**src/rtl/dm_arbiter.sv**
```systemverilog
// -----------------------------------------------------------------------------
// dm_arbiter
//
// Shares one single-ported data memory between two requesters (m0: SISC
// load/store path, m1: test/loader port). Each requester issues a clocked
// req/ack transaction; the arbiter grants one transaction at a time with
// round-robin priority and sequences it into the memory's timing:
//   - reads are combinational on dm_read_addr, captured one cycle after grant
//   - writes commit on the falling edge of dm_we (high for exactly one cycle)
//
// Ports:
//   clk, rst            system clock (posedge), async active-high reset
//   mX_req/we/addr/wdata requester X transaction inputs (held until ack)
//   mX_ack              requester X one-cycle completion strobe
//   mX_rdata            requester X read data, valid while mX_ack=1 and held
//                       until that requester's next read completes
//   dm_read_addr        memory read address
//   dm_write_addr/data  memory write address/data (not reset)
//   dm_we               memory write enable, commit on falling edge
//   dm_read_data        memory read data
// -----------------------------------------------------------------------------
module dm_arbiter #(
    parameter int AW = 16,
    parameter int DW = 32
) (
    input  logic          clk,
    input  logic          rst,

    input  logic          m0_req_i,
    input  logic          m0_we_i,
    input  logic [AW-1:0] m0_addr_i,
    input  logic [DW-1:0] m0_wdata_i,
    output logic          m0_ack_o,
    output logic [DW-1:0] m0_rdata_o,

    input  logic          m1_req_i,
    input  logic          m1_we_i,
    input  logic [AW-1:0] m1_addr_i,
    input  logic [DW-1:0] m1_wdata_i,
    output logic          m1_ack_o,
    output logic [DW-1:0] m1_rdata_o,

    output logic [AW-1:0] dm_read_addr_o,
    output logic [AW-1:0] dm_write_addr_o,
    output logic [DW-1:0] dm_write_data_o,
    output logic          dm_we_o,
    input  logic [DW-1:0] dm_read_data_i
);

    typedef enum logic [2:0] {
        S_IDLE  = 3'd0,
        S_RD    = 3'd1,
        S_WR_HI = 3'd2,
        S_WR_LO = 3'd3,
        S_ACK   = 3'd4
    } state_t;

    state_t        state_q, state_d;
    logic          prio_q, prio_d;       // 0: m0 wins a tie, 1: m1 wins a tie
    logic          winner_q, winner_d;   // id of the requester in flight
    logic [AW-1:0] rd_addr_q, rd_addr_d;
    logic [AW-1:0] wr_addr_q, wr_addr_d;
    logic [DW-1:0] wr_data_q, wr_data_d;
    logic          dm_we_q, dm_we_d;
    logic          m0_ack_q, m0_ack_d;
    logic          m1_ack_q, m1_ack_d;
    logic [DW-1:0] m0_rdata_q, m0_rdata_d;
    logic [DW-1:0] m1_rdata_q, m1_rdata_d;
    logic          gnt1;
    logic          gnt_we;

    always_comb begin
        state_d    = state_q;
        prio_d     = prio_q;
        winner_d   = winner_q;
        rd_addr_d  = rd_addr_q;
        wr_addr_d  = wr_addr_q;
        wr_data_d  = wr_data_q;
        dm_we_d    = 1'b0;
        m0_ack_d   = 1'b0;
        m1_ack_d   = 1'b0;
        m0_rdata_d = m0_rdata_q;
        m1_rdata_d = m1_rdata_q;

        // m1 wins if it is the only requester, or on a tie when it holds prio.
        gnt1   = m1_req_i && (!m0_req_i || prio_q);
        gnt_we = gnt1 ? m1_we_i : m0_we_i;

        case (state_q)
            S_IDLE: begin
                if (m0_req_i || m1_req_i) begin
                    winner_d  = gnt1;
                    prio_d    = !gnt1;
                    rd_addr_d = gnt1 ? m1_addr_i : m0_addr_i;
                    wr_addr_d = gnt1 ? m1_addr_i : m0_addr_i;
                    wr_data_d = gnt1 ? m1_wdata_i : m0_wdata_i;
                    if (gnt_we) begin
                        // dm_we is registered, so raise it on the grant edge
                        // to have it high throughout WR_HI.
                        state_d = S_WR_HI;
                        dm_we_d = 1'b1;
                    end else begin
                        state_d = S_RD;
                    end
                end
            end
            S_RD: begin
                // Read data is captured and ack raised on the edge leaving RD,
                // so both are visible together during ACK.
                if (winner_q) begin
                    m1_rdata_d = dm_read_data_i;
                    m1_ack_d   = 1'b1;
                end else begin
                    m0_rdata_d = dm_read_data_i;
                    m0_ack_d   = 1'b1;
                end
                state_d = S_ACK;
            end
            S_WR_HI: begin
                // dm_we defaults low here; its fall at this edge commits the write.
                state_d = S_WR_LO;
            end
            S_WR_LO: begin
                if (winner_q) begin
                    m1_ack_d = 1'b1;
                end else begin
                    m0_ack_d = 1'b1;
                end
                state_d = S_ACK;
            end
            S_ACK: begin
                state_d = S_IDLE;
            end
            default: begin
                state_d = S_IDLE;
            end
        endcase
    end

    always_ff @(posedge clk or posedge rst) begin
        if (rst) begin
            state_q    <= S_IDLE;
            prio_q     <= 1'b0;
            winner_q   <= 1'b0;
            rd_addr_q  <= '0;
            dm_we_q    <= 1'b0;
            m0_ack_q   <= 1'b0;
            m1_ack_q   <= 1'b0;
            m0_rdata_q <= '0;
            m1_rdata_q <= '0;
        end else begin
            state_q    <= state_d;
            prio_q     <= prio_d;
            winner_q   <= winner_d;
            rd_addr_q  <= rd_addr_d;
            dm_we_q    <= dm_we_d;
            m0_ack_q   <= m0_ack_d;
            m1_ack_q   <= m1_ack_d;
            m0_rdata_q <= m0_rdata_d;
            m1_rdata_q <= m1_rdata_d;
        end
    end

    // Write address/data are deliberately outside the reset: if reset lands
    // in WR_HI, dm_we falls asynchronously while these still hold the
    // in-flight values, so the memory commits a coherent write.
    always_ff @(posedge clk) begin
        wr_addr_q <= wr_addr_d;
        wr_data_q <= wr_data_d;
    end

    assign m0_ack_o        = m0_ack_q;
    assign m1_ack_o        = m1_ack_q;
    assign m0_rdata_o      = m0_rdata_q;
    assign m1_rdata_o      = m1_rdata_q;
    assign dm_read_addr_o  = rd_addr_q;
    assign dm_write_addr_o = wr_addr_q;
    assign dm_write_data_o = wr_data_q;
    assign dm_we_o         = dm_we_q;

endmodule

```
**config.mk**
```make
export PLATFORM = asap7
export DESIGN_NAME = dm_arbiter
export DESIGN_NICKNAME = d
export VERILOG_FILES = /design/src/rtl/dm_arbiter.sv
export SDC_FILE = /design/constraint.sdc
export NUM_CORES = 1
export LEC_CHECK = 0
export BUFFER_PORTS_ARGS = -buffer_cell BUFx3_ASAP7_75t_R
export CAP_MARGIN = 25
export CORE_UTILIZATION = 25
export CORNER = BC
export CTS_CLUSTER_DIAMETER = 5
export DETAILED_ROUTE_END_ITERATION = 16
export PLACE_DENSITY_LB_ADDON = 0.05
export SYNTH_ARGS = -nofsm -noshare
export SYNTH_HDL_FRONTEND = slang
export SYNTH_SLANG_ARGS = --single-unit
```
**constraint.sdc**
```tcl
# times in ps, capacitances in fF
create_clock -name clk -period 523 [get_ports clk]
set_clock_uncertainty 10 [all_clocks]
set_input_delay 0 -clock clk [delete_from_list [all_inputs] [get_ports clk]]
set_output_delay 0 -clock clk [all_outputs]
set_load 2 [all_outputs]
```
### After elaboration in Yosys (flattened, before gate mapping)

Cells that the tools add are included.

* register bits after elaboration: 136
* bits in latches: 0
* memory bits (writable): 0
* bits in read-only memories: 0
* bits of input ports: 134
* output and inout bits: 131
* memories: 0

* $add $sub $neg: 0
* multipliers: 0
* div/mod/pow operators: 0
* $lt $le $gt $ge: 0
* eq/ne operators: 4
* shifts and indexed selects: 0
* multiplexer cells: 13
* bitwise operators: 1
* reductions and logical operators: 10

Operators with widths (count)
* 2-to-1 mux 32 bit: 1
* 2-to-1 mux 16 bit: 1
* one-hot mux 3 bit (3 select lines): 1
* 2-to-1 mux 1 bit: 8
* equality test 3 x 2 -> 1 bit, second input constant: 2
* AND reduction 2 bit: 3
* equality test 3 x 1 -> 1 bit, second input constant: 1
* zero test 3 bit: 1
* 2-to-1 mux 3 bit: 1
* zero test 1 bit: 2
* logical OR 1 bit: 2
* 2-to-1 mux 2 bit: 1
* inequality test 2 bit, second input constant: 1
* OR reduction 2 bit: 1
* logical AND 1 bit: 1
* NOT 1 bit: 1

### Depth between registers and ports, before layout

Gate-level depths: netlist of run 1.

* depth after elaboration: 7
* mapped depth: 6
* depth with buffers taken out: 3

### Worst setup path after synthesis of run 1

No wires, ideal clock.

* kind: register -> register
* start: register state_q[2]
* end: register m0_rdata_q[0], in the netlist m0_rdata_o[0]
* arrival time: 154.4 ps
* slack: 343.6 ps
* cell stages (with the launch flop): 7
* path buffers: 3
* period minus slack after synthesis: 179.4 ps
* cell sequence: DFFASRHQNx1 -> BUFx3 -> INVx1 -> OR4x1 -> BUFx2 -> BUFx6f -> AOI21x1

* word-level cells in the longest chain between the ends: 2

RTL lines
* from (decl): line 58 `state_t state_q, state_d;`
* from (signal assigned): line 152 `state_q <= state_d;`
* equality test 3 x 1 -> 1 bit: line 89 `case (state_q)`
* AND reduction 2 bit (no line)
* to (signal assigned): line 159 `m0_rdata_q <= m0_rdata_d;`
* to (decl): line 67 `logic [DW-1:0] m0_rdata_q, m0_rdata_d;`

Every way passes these cells.
A chain may end at the register's enable or synchronous reset.

### Worst setup path after layout of run 1

* start: register state_q[0]
* end: register m1_rdata_q[21], in the netlist m1_rdata_o[21]

* word-level cells in the longest chain between the ends: 2

RTL lines
* equality test 3 x 1 -> 1 bit: line 89
* AND reduction 2 bit (no line)
* to (signal assigned): line 160 `m1_rdata_q <= m1_rdata_d;`
* to (decl): line 68 `logic [DW-1:0] m1_rdata_q, m1_rdata_d;`

Every way passes these cells.

==> results of run 1 <==
-- metrics by stage --
| step | std cells | setup WS, ps | hold WS [ps] | utilization |
|---|---|---|---|---|
| floorplan | 670 | 344 | -3.91 | - |
| global placement | 1023 | 125 | 9.69 | 0.329 |
| detailed placement | 1023 | 126 | 9.85 | 0.329 |
| CTS | 1267 | 123 | -47.2 | 0.392 |
| global route | 1521 | 87.2 | -34.7 | 0.445 |
| finish | 1521 | 105 | -32.4 | 0.445 |
-- flip-flops by register name, summed over array words and instances, names as in the netlist, 3 cells and up --
register	cells
dm_read_addr_o	16
dm_write_addr_o	16
dm_write_data_o	32
m0_rdata_o	32
m1_rdata_o	32
state_q	3
-- worst max-delay path by stage --
stage | slack [ps] | depth (start not counted) | endpoint | start
after global routing | 87 | 4 | m1_rdata_o[21]$_DFFE_PP0P_ | state_q[0]$_DFFE_PP0P_
after floorplan | 344 | 6 | m0_rdata_o[0]$_DFFE_PP0P_ | state_q[2]$_DFFE_PP0P_
after detailed placement | 126 | 3 | m1_rdata_o[20]$_DFFE_PP0P_ | state_q[0]$_DFFE_PP0P_
after global placement | 125 | 3 | m1_rdata_o[22]$_DFFE_PP0P_ | state_q[0]$_DFFE_PP0P_
after CTS | 123 | 3 | m1_rdata_o[1]$_DFFE_PP0P_ | state_q[0]$_DFFE_PP0P_
final | 105 | 4 | m1_rdata_o[21]$_DFFE_PP0P_ | state_q[0]$_DFFE_PP0P_
-- power by group through the flow --
stage               combinational, W  clock [W]  sequential (W)
floorplan                   0.000796          0        0.000803
global placement             0.00112          0        0.000822
detailed placement           0.00112          0        0.000821
CTS                          0.00129   0.000513        0.000813
global route                 0.00157   0.000525        0.000823
finish                       0.00150   0.000505        0.000813
-- cell usage after synthesis --
cell         count
AND2x2           3
AND3x1           4
AND4x1           3
AND5x1          32
AO21x1           5
AO222x2         64
AOI211x1         2
AOI21x1         33
BUFx2           35
BUFx3            7
BUFx4f           1
BUFx6f          14
DFFASRHQNx1     88
DFFHQNx1        48
INVx1          172
NAND2x1          2
NAND3x1          1
NOR2x1           1
OA211x2          1
OA21x2          32
OR3x1            1
OR4x1            1
OR5x1           32
TIEHIx1          1
-- layer usage --
metal | track usage | vias up
M5 | 0.0306 | 2
M1 | - | 3554
M7 | 0 | -
M3 | 0.142 | 491
M4 | 0.0402 | 152
M6 | 0 | 0
M2 | 0.155 | 4950
-- layout make-up --
type	count	area, µm²	share of cell area
timing repair buffer	738	57.8	0.372
inverter	172	7.54	0.0486
tie	88	3.85	0.0248
clock inverter	8	0.583	0.00376
sequential	136	47.4	0.305
multi-input combinational	217	28.2	0.182
clock buffer	24	5.86	0.0378
tap	138	4.02	0.0259
-- cells by family (layout without fill, tap and decap cells) --
group           Yosys count  in the layout  synth area share
flops                   136            136             0.535
compound gates          137            137             0.217
buf+inv                 229            942             0.145
other cells               1             88          0.000494
simple gates             80             80             0.102
-- repair_timing --
item                      in CTS  in global routing
hold endpoints to repair     185                183
resized for setup              0                  0
hold buffers                 212                254
setup buffers                  0                  0
-- worst max-delay path, delay by kind of cell, from the launching register on --
family	cells	cell delay (ps)
AO/OA/AOI/OAI	1	33
buffers and inverters	2	130
flip-flops	1	101
AND/OR/NAND/NOR	1	108
==> reports/qor.csv, run 1 <==
metric;value;unit
clock network power share;0.179;
Routability Congestion;0.552;
Leak;83.0;nW
Worst Tran Pin Value;200;ps
Data required, critical path;561;ps
Die ar.;433;µm²
largest net degree at the start of global routing;67;
failing checks;negative hold slack;
Setup CP Type;register to register;
Hold Path Sink;m1_rdata_o[4]$_DFFE_PP0P_;
Comb power frac;0.533;
crit-path cells;INVx1 > AND4x1 > OA21x2 > BUFx2;
Synth Cell Area;88.5;µm²
worst flop-to-flop path endpoint;m1_rdata_o[21]$_DFFE_PP0P_;
Max VDD drop;4.06;mV
vias in the first global route;8037;
IO Count;265;
Worst-Skew Late Latency;62;ps
min-delay src;dm_read_data_i[4];
FF-to-FF path depth;4;
crit path time final;418;ps
Routed Antenna Nets;0;
Synth area leader;DFFASRHQNx1;
Final Cycle Share;0.799;
share of the synthesized area in the top cell type;0.377;
final total power;0.00282;W
fmax;2390;MHz
RR Startpoint;state_q[0]$_DFFE_PP0P_;
Area contributors post-synth;DFFASRHQNx1 (38%), DFFHQNx1 (16%), AO222x2 (13%);
share of layout cells above drive strength 1;0.629;
first-pass GRT wire length;4100;µm
total CTS buffers;17;
Max Buffers Root-to-Sink;2;
Root Driver;BUFx4;
antenna cells;0;
NetSw;0.000923;W
drt pass-1 iters;4;
Hold Slack;-32.4;ps
slowest CP cell;INVx1;
fillcell total;1838;
#FFs+latches synth;136;
wl on M2;1050;µm
Post-DP Area;115;µm²
drt via density;6.02;
area delta synth->final;75.4;%
starting density of the core;0.253;
Avg WL per Cell;1.88;µm
WL M3;1390;µm
Switching Share;0.327;
Final Hold Vio Count;110;
crit path DAT;456;ps
Reg power frac;0.288;
Max Cap Viol;0;
Distinct cells, synth;24;
RSZ-0062 raised after global routing;no;
most frequent cells in the layout;BUFx2 (467), BUFx3 (272), INVx1 (172);
CTS tree;done;
port buffer count;264;
Hold Path Class;input pin to register;
DP HPWL;1850;µm
critical path peak fanout;36;
M4 Wirelength;280;µm
setup_tns;0;ps
row cnt;69;
Clock transition at path regs;12;ps
Ys Warns;1;
final setup vio count;0;
Startpoint Class;register;
Finished Cell Area;155;µm²
Mapped Cells;583;
total grt overflow;0;
Slew HR;0.375;
htree depth;4;
syn_area_per_cell;0.152;µm²
Cell Int Power;0.00190;W
total track usage;0.0747;
status;finished with violations;
hold depth;3;
pins over their slew limit;0;
final WL;2860;µm
crit path capture type;register;
sequential-to-total area share from yosys stat;0.535;
PD cells;18200;nW/µm²
core area;349;µm²
leading cell type in the layout, fill and taps excluded;BUFx2;
Die H;20.8;µm
Die Wd;20.8;µm
# DRC;0;
Crit path largest cell delay;116;ps
DRT iter0 DRCs;183;
vias post-DR;9149;
Clock Sink Count;136;
NumNets Final;1504;
flop2flop setup slack;105;ps
No activity file was read; power rests on OpenSTA's default activity.
==> inputs of run 2 (changes only) <==
ABC_AREA = 1   (was default)
clock period = 430 ps   (was 523 ps; I/O delays follow)
==> run 2 against run 1 <==
The flow still finishes with violations (negative hold slack). Worst hold slack better by 12 ps. Final cell count is 35% higher. Critical endpoint is now dm_write_data_o[26]$_DFFE_PP_. Critical path type unchanged. Clock power grew 29%.
==> reports/qor.csv, run 2 <==
metric;value;unit;change
Post-DP Area;148;µm²;was 115 µm²
Slew HR;0.405;;was 0.375
crit path time final;305;ps;was 418 ps
Setup CP Type;register to register;;unchanged
vias in the first global route;10100;;was 8037
Distinct cells, synth;20;;was 24
hold depth;7;;was 3
IO Count;265;;unchanged
synth cell count leaders;INVx1 (265), OAI21x1 (181), DFFASRHQNx1 (88), AOI21x1 (82), NAND2x1 (70);;was INVx1 (172), DFFASRHQNx1 (88), AO222x2 (64), DFFHQNx1 (48), BUFx2 (35)
total CTS buffers;17;;unchanged
Finished Cell Area;201;µm²;was 155 µm²
final WL;3800;µm;was 2860 µm
Mapped Cells;933;;was 583
syn_area_per_cell;0.128;µm²;was 0.152 µm²
Seq. cell area;47.4;µm²;unchanged
total grt overflow;0;;unchanged
Final Cycle Share;0.709;;was 0.799
Hold Slack;-20.8;ps;was -32.4 ps
Worst-Skew Late Latency;60;ps;was 62 ps
core area;471;µm²;was 349 µm²
most frequent cells in the layout;BUFx2 (633), BUFx3 (275), INVx1 (264);;was BUFx2 (467), BUFx3 (272), INVx1 (172)
share of layout cells above drive strength 1;0.506;;was 0.629
Leak;101;nW;was 83.0 nW
crit path capture type;register;;unchanged
most common cell in the netlist;INVx1;;unchanged
row cnt;80;;was 69
#FFs+latches synth;136;;unchanged
crit path DAT;350;ps;was 456 ps
NumNets Final;2017;;was 1504
Synth area leader;DFFASRHQNx1;;unchanged
Clock transition at path regs;10;ps;was 12 ps
FF-to-FF path depth;8;;was 4
Die ar.;569;µm²;was 433 µm²
area delta synth->final;68.0;%;was 75.4%
# Post-CTS Setup Buffers;0;;unchanged
starting density of the core;0.254;;was 0.253
Synth Cell Area;119;µm²;was 88.5 µm²
DP HPWL;2410;µm;was 1850 µm
Worst Setup Slack, final;125;ps;was 105 ps
drt pass-1 iters;3;;was 4
share of the synthesized area in the top cell type;0.279;;was 0.377
CTS tree;done;;unchanged
fillcell total;2668;;was 1838
htree depth;4;;unchanged
sequential-to-total area share from yosys stat;0.396;;was 0.535
M4 Wirelength;279;µm;was 280 µm
leading cell type in the layout, fill and taps excluded;BUFx2;;unchanged
Hold Path Class;input pin to register;;unchanged
min-delay src;m1_wdata_i[11];;was dm_read_data_i[4]
RR Startpoint;prio_q$_DFFE_PP0P_;;was state_q[0]$_DFFE_PP0P_
Die Wd;23.9;µm;was 20.8 µm
fmax;3280;MHz;was 2390 MHz
DRT iter0 DRCs;61;;was 183
Startpoint Class;register;;unchanged
Clock Sink Count;136;;unchanged
Avg WL per Cell;1.85;µm;was 1.88 µm
port buffer count;264;;unchanged
status;finished with violations;;unchanged
Max VDD drop;7.38;mV;was 4.06 mV
Final Hold Vio Count;8;;was 110
antenna cells;0;;unchanged
Max Buffers Root-to-Sink;2;;unchanged
total track usage;0.0805;;was 0.0747
Area contributors post-synth;DFFASRHQNx1 (28%), OAI21x1 (18%), DFFHQNx1 (12%);;was DFFASRHQNx1 (38%), DFFHQNx1 (16%), AO222x2 (13%)
flop2flop setup slack;125;ps;was 105 ps
Root Driver;BUFx8;;was BUFx4
pins over their slew limit;0;;unchanged
post-cts repair resize count;0;;unchanged
vias post-DR;11400;;was 9149
drt via density;5.53;;was 6.02
fraction of registers with async set/reset;0.647;;unchanged
wl on M2;1440;µm;was 1050 µm
RSZ-0062 raised after global routing;no;;unchanged
WL M3;1890;µm;was 1390 µm
critical path peak fanout;33;;was 36
final setup vio count;0;;unchanged
setup_tns;0;ps;unchanged
# DRC;0;;unchanged
Hold Path Sink;dm_write_data_o[11]$_DFFE_PP_;;was m1_rdata_o[4]$_DFFE_PP0P_
largest net degree at the start of global routing;89;;was 67
PD cells;18700;nW/µm²;was 18200 nW/µm²
Ys Warns;1;;unchanged
Max Cap Viol;0;;unchanged
area taken by multi-input logic gates;55.0;µm²;was 28.2 µm²
Die H;23.9;µm;was 20.8 µm
Worst Tran Pin Value;190;ps;was 200 ps
Routed Antenna Nets;0;;unchanged
final total power;0.00376;W;was 0.00282 W
Data required, critical path;475;ps;was 561 ps
main flop type after synthesis;DFFASRHQNx1;;unchanged
Routability Congestion;0.521;;was 0.552
worst flop-to-flop path endpoint;dm_write_data_o[26]$_DFFE_PP_;;was m1_rdata_o[21]$_DFFE_PP0P_
first-pass GRT wire length;5550;µm;was 4100 µm
failing checks;negative hold slack;;unchanged
pre-CTS worst setup slack;165;ps;was 126 ps
==> run 2: worst max path at each step <==
stage	startpoint	endpoint	cells past startpoint
floorplan	state_q[0]$_DFFE_PP0P_	dm_write_addr_o[0]$_DFFE_PP_	5
global placement	state_q[1]$_DFFE_PP0P_	prio_q$_DFFE_PP0P_	5
detailed placement	state_q[1]$_DFFE_PP0P_	prio_q$_DFFE_PP0P_	5
CTS	prio_q$_DFFE_PP0P_	dm_write_data_o[23]$_DFFE_PP_	8
global route	prio_q$_DFFE_PP0P_	dm_write_data_o[27]$_DFFE_PP_	8
finish	prio_q$_DFFE_PP0P_	dm_write_data_o[26]$_DFFE_PP_	8
==> run 2: metrics by stage <==
step	hold slack, ps	utilization	instances
floorplan	-9.35	-	1020
global placement	4.02	0.313	1390
detailed placement	4.17	0.314	1391
CTS	-51.9	0.373	1713
global route	-21.7	0.426	2056
finish	-20.8	0.426	2056
==> run 2: logic make-up after synthesis <==
kind of cell           share of synthesized area
other                                   0.000366
buffers and inverters                      0.145
AOI/OAI and AO/OA                          0.328
DFF                                        0.396
and+or+nand+nor                            0.131
==> run 2: per-layer routing <==
| metal | vias to the layer above | global-route usage | part of all wire |
|---|---|---|---|
| M1 | 4679 | - | - |
| M2 | 6118 | 0.163 | 0.38 |
| M3 | 424 | 0.160 | 0.50 |
| M4 | 155 | 0.0394 | 0.073 |
| M5 | 0 | 0.0334 | 0.050 |
| M6 | 0 | 0 | 0 |
| M7 | - | 0 | 0 |
==> run 2: critical path, cell delays in order (launching register included) <==
cell and delay, ps:
DFFASRHQNx1 84, NAND2x2 67, BUFx6f 33, AOI21x1 13
BUFx2 18, OAI21x1 8, BUFx2 17, NAND2x1 5
BUFx2 14
==> run 2: final cells by class <==
class | count | area share
Clock inverter | 10 | 0.00407
Timing Repair Buffer | 914 | 0.355
Tap cell | 160 | 0.0232
Multi-Input combinational cell | 458 | 0.274
Inverter | 268 | 0.0588
Clock buffer | 22 | 0.0299
Sequential cell | 136 | 0.236
Tie cell | 88 | 0.0192
==> run 2: timing repair <==
item,4_1_cts,5_1_grt
endpoints found under the setup margin,0,0
hold endpoints to repair,221,157
hold buffers,290,343
==> run 2: report_power, final <==
part	switching, W	internal [W]
clock	0.000245	0.000406
combinational	0.00120	0.000945
sequential	0.0000908	0.000871
==> inputs of run 3 (changes only) <==
clock period = 290 ps   (was 430 ps; I/O delays follow)
==> run 3 against run 2 <==
The run still ends with negative hold slack unresolved. Die area unchanged. Combinational power increased by 49%. Utilization increased by 0.29 points. Worst hold slack improved by 0.34 ps. Via count decreased by 0.57%. Global-route usage decreased by 0.13 points. Largest power group unchanged.
==> reports/qor.csv, run 3 (synthesis gave the netlist of run 2 again) <==
metric;value;unit;change
status;finished with violations;;unchanged
failing checks;negative hold slack;;unchanged
RSZ-0062 raised after global routing;no;;unchanged
crit path capture type;register;;unchanged
antenna cells;0;;unchanged
CTS tree;done;;unchanged
vias in the first global route;9935;;was 10100
core area;471;µm²;unchanged
total grt overflow;0;;unchanged
slowest CP cell;DFFASRHQNx1;;unchanged
total track usage;0.0792;;was 0.0805
total CTS buffers;17;;unchanged
Setup CP Type;register to register;;unchanged
Leak;103;nW;was 101 nW
Worst Tran Pin Value;152;ps;was 190 ps
Crit path max-delay family;simple AND/OR/NAND/NOR gates;;was flip-flops
setup_tns;0;ps;unchanged
Die H;23.9;µm;unchanged
Clock Sink Count;136;;unchanged
leading cell type in the layout, fill and taps excluded;BUFx2;;unchanged
Avg WL per Cell;1.79;µm;was 1.85 µm
placed cells;1400;;was 1391
final WL;3710;µm;was 3800 µm
Hold Path Class;input pin to register;;unchanged
Die ar.;569;µm²;unchanged
Routed Antenna Nets;0;;unchanged
Buf/Inv on CP;3;;was 4
Final Cycle Share;0.861;;was 0.709
starting density of the core;0.254;;unchanged
flop2flop setup slack;40;ps;was 125 ps
NumNets Final;2029;;was 2017
vias post-DR;11300;;was 11400
row cnt;80;;unchanged
Finished Cell Area;202;µm²;was 201 µm²
pins over their slew limit;0;;unchanged
first-pass GRT wire length;5460;µm;was 5550 µm
PD cells;27700;nW/µm²;was 18700 nW/µm²
htree depth;4;;unchanged
Final Core Density;0.429;;was 0.426
IO Count;265;;unchanged
largest net degree at the start of global routing;67;;was 89
Hold Slack;-20.5;ps;was -20.8 ps
Worst-Skew Late Latency;61;ps;was 60 ps
crit path DAT;294;ps;was 350 ps
crit-path cells;NAND3x2 > NOR2x2 > BUFx6f > OAI21x1 > BUFx2 > NAND2x1 > BUFx2;;was NAND2x2 > BUFx6f > AOI21x1 > BUFx2 > OAI21x1 > BUFx2 > NAND2x1 > BUFx2
Slew HR;0.524;;was 0.405
Post-DP Area;149;µm²;was 148 µm²
# DRC;0;;unchanged
Root Driver;BUFx8;;unchanged
port buffer count;264;;unchanged
area delta synth->final;69.2;%;was 68.0%
Max Cap Viol;0;;unchanged
DP HPWL;2480;µm;was 2410 µm
Max VDD drop;11.5;mV;was 7.38 mV
most frequent CP cell;BUFx2;;unchanged
Comb power frac;0.569;;was 0.570
Switching Share;0.401;;was 0.408
crit path time final;250;ps;was 305 ps
Clock transition at path regs;10;ps;about the same
Final Hold Vio Count;11;;was 8
critical path peak fanout;24;;was 33
Non-Filler Instances;2068;;was 2056
Max Buffers Root-to-Sink;2;;unchanged
most frequent cells in the layout;BUFx2 (639), BUFx3 (280), INVx1 (264);;was BUFx2 (633), BUFx3 (275), INVx1 (264)
Startpoint Class;register;;unchanged
Die Wd;23.9;µm;unchanged
Reg power frac;0.252;;was 0.256
drt pass-1 iters;4;;was 3
fmax;4010;MHz;was 3280 MHz
Crit path largest cell delay;70;ps;was 84 ps
drt via density;5.47;;was 5.53
clock network power share;0.179;;was 0.173
post-cts repair resize count;0;;unchanged
NetSw;0.00225;W;was 0.00153 W
Routability Congestion;0.542;;was 0.521
Post-CTS Hold Fix Bufs;290;;unchanged
Cell Int Power;0.00335;W;was 0.00222 W
Data required, critical path;334;ps;was 475 ps
DRT iter0 DRCs;65;;was 61
share of layout cells above drive strength 1;0.509;;was 0.506
final setup vio count;0;;unchanged
# Post-CTS Setup Buffers;0;;unchanged
==> run 3: cell types whose count changed in the layout (fill, tap and decap cells not counted), sizes merged <==
cell  change
INV       -4
BUF      +16
==> run 3: cell type report <==
cell class	count	area [µm²]
well taps	160	4.67
flip-flops and latches	136	47.4
repair buffers	926	72.3
fillers	2649	269
multi-input cells	458	55.0
clock buffers	26	6.68
clock inverters	6	0.452
tie cells	88	3.85
inverters	268	11.8
==> run 3: worst min-delay path: cells and delay by family <==
family | cells | cell delay (ps)
and+or+nand+nor | 1 | 5
buffers and inverters | 4 | 41
AOI/OAI and AO/OA | 2 | 16
==> run 3: metrics by stage <==
| step | power (W) | setup slack [ps] |
|---|---|---|
| finish | 0.00559 | 40.5 |
| global route | 0.00585 | 31.7 |
| CTS | 0.00535 | 47.3 |
| detailed placement | 0.00411 | 65.5 |
| global placement | 0.00411 | 64.3 |
| floorplan | 0.00332 | 105 |
==> run 3: final timing paths <==
path	start	to	depth (start not counted)
setup / recovery	state_q[1]$_DFFE_PP0P_	dm_write_data_o[18]$_DFFE_PP_	7
hold / removal	m1_wdata_i[2]	dm_write_data_o[2]$_DFFE_PP_	7
setup reg to reg	state_q[1]$_DFFE_PP0P_	dm_write_data_o[18]$_DFFE_PP_	7
hold reg to reg	dm_write_addr_o[4]$_DFFE_PP_	dm_write_addr_o[4]$_DFFE_PP_	3
max in group asynchronous	rst	dm_read_addr_o[1]$_DFFE_PP0P_	8
min in group asynchronous	rst	m0_rdata_o[4]$_DFFE_PP0P_	8
==> run 3: power by group through the flow <==
stage | combinational, W | clock [W] | sequential (W)
finish | 0.00318 | 0.00100 | 0.00141
global route | 0.00337 | 0.00105 | 0.00143
floorplan | 0.00190 | 0 | 0.00141
CTS | 0.00292 | 0.00103 | 0.00141
detailed placement | 0.00268 | 0 | 0.00143
global placement | 0.00268 | 0 | 0.00143
==> run 3: routing by layer <==
metal | global-route usage | vias to the layer above | routed length (µm)
M3 | 0.155 | 438 | 1820
M7 | 0 | - | 0
M5 | 0.0276 | 0 | 163
M2 | 0.165 | 6022 | 1440
M1 | - | 4703 | -
M6 | 0 | 0 | 0
M4 | 0.0422 | 148 | 289
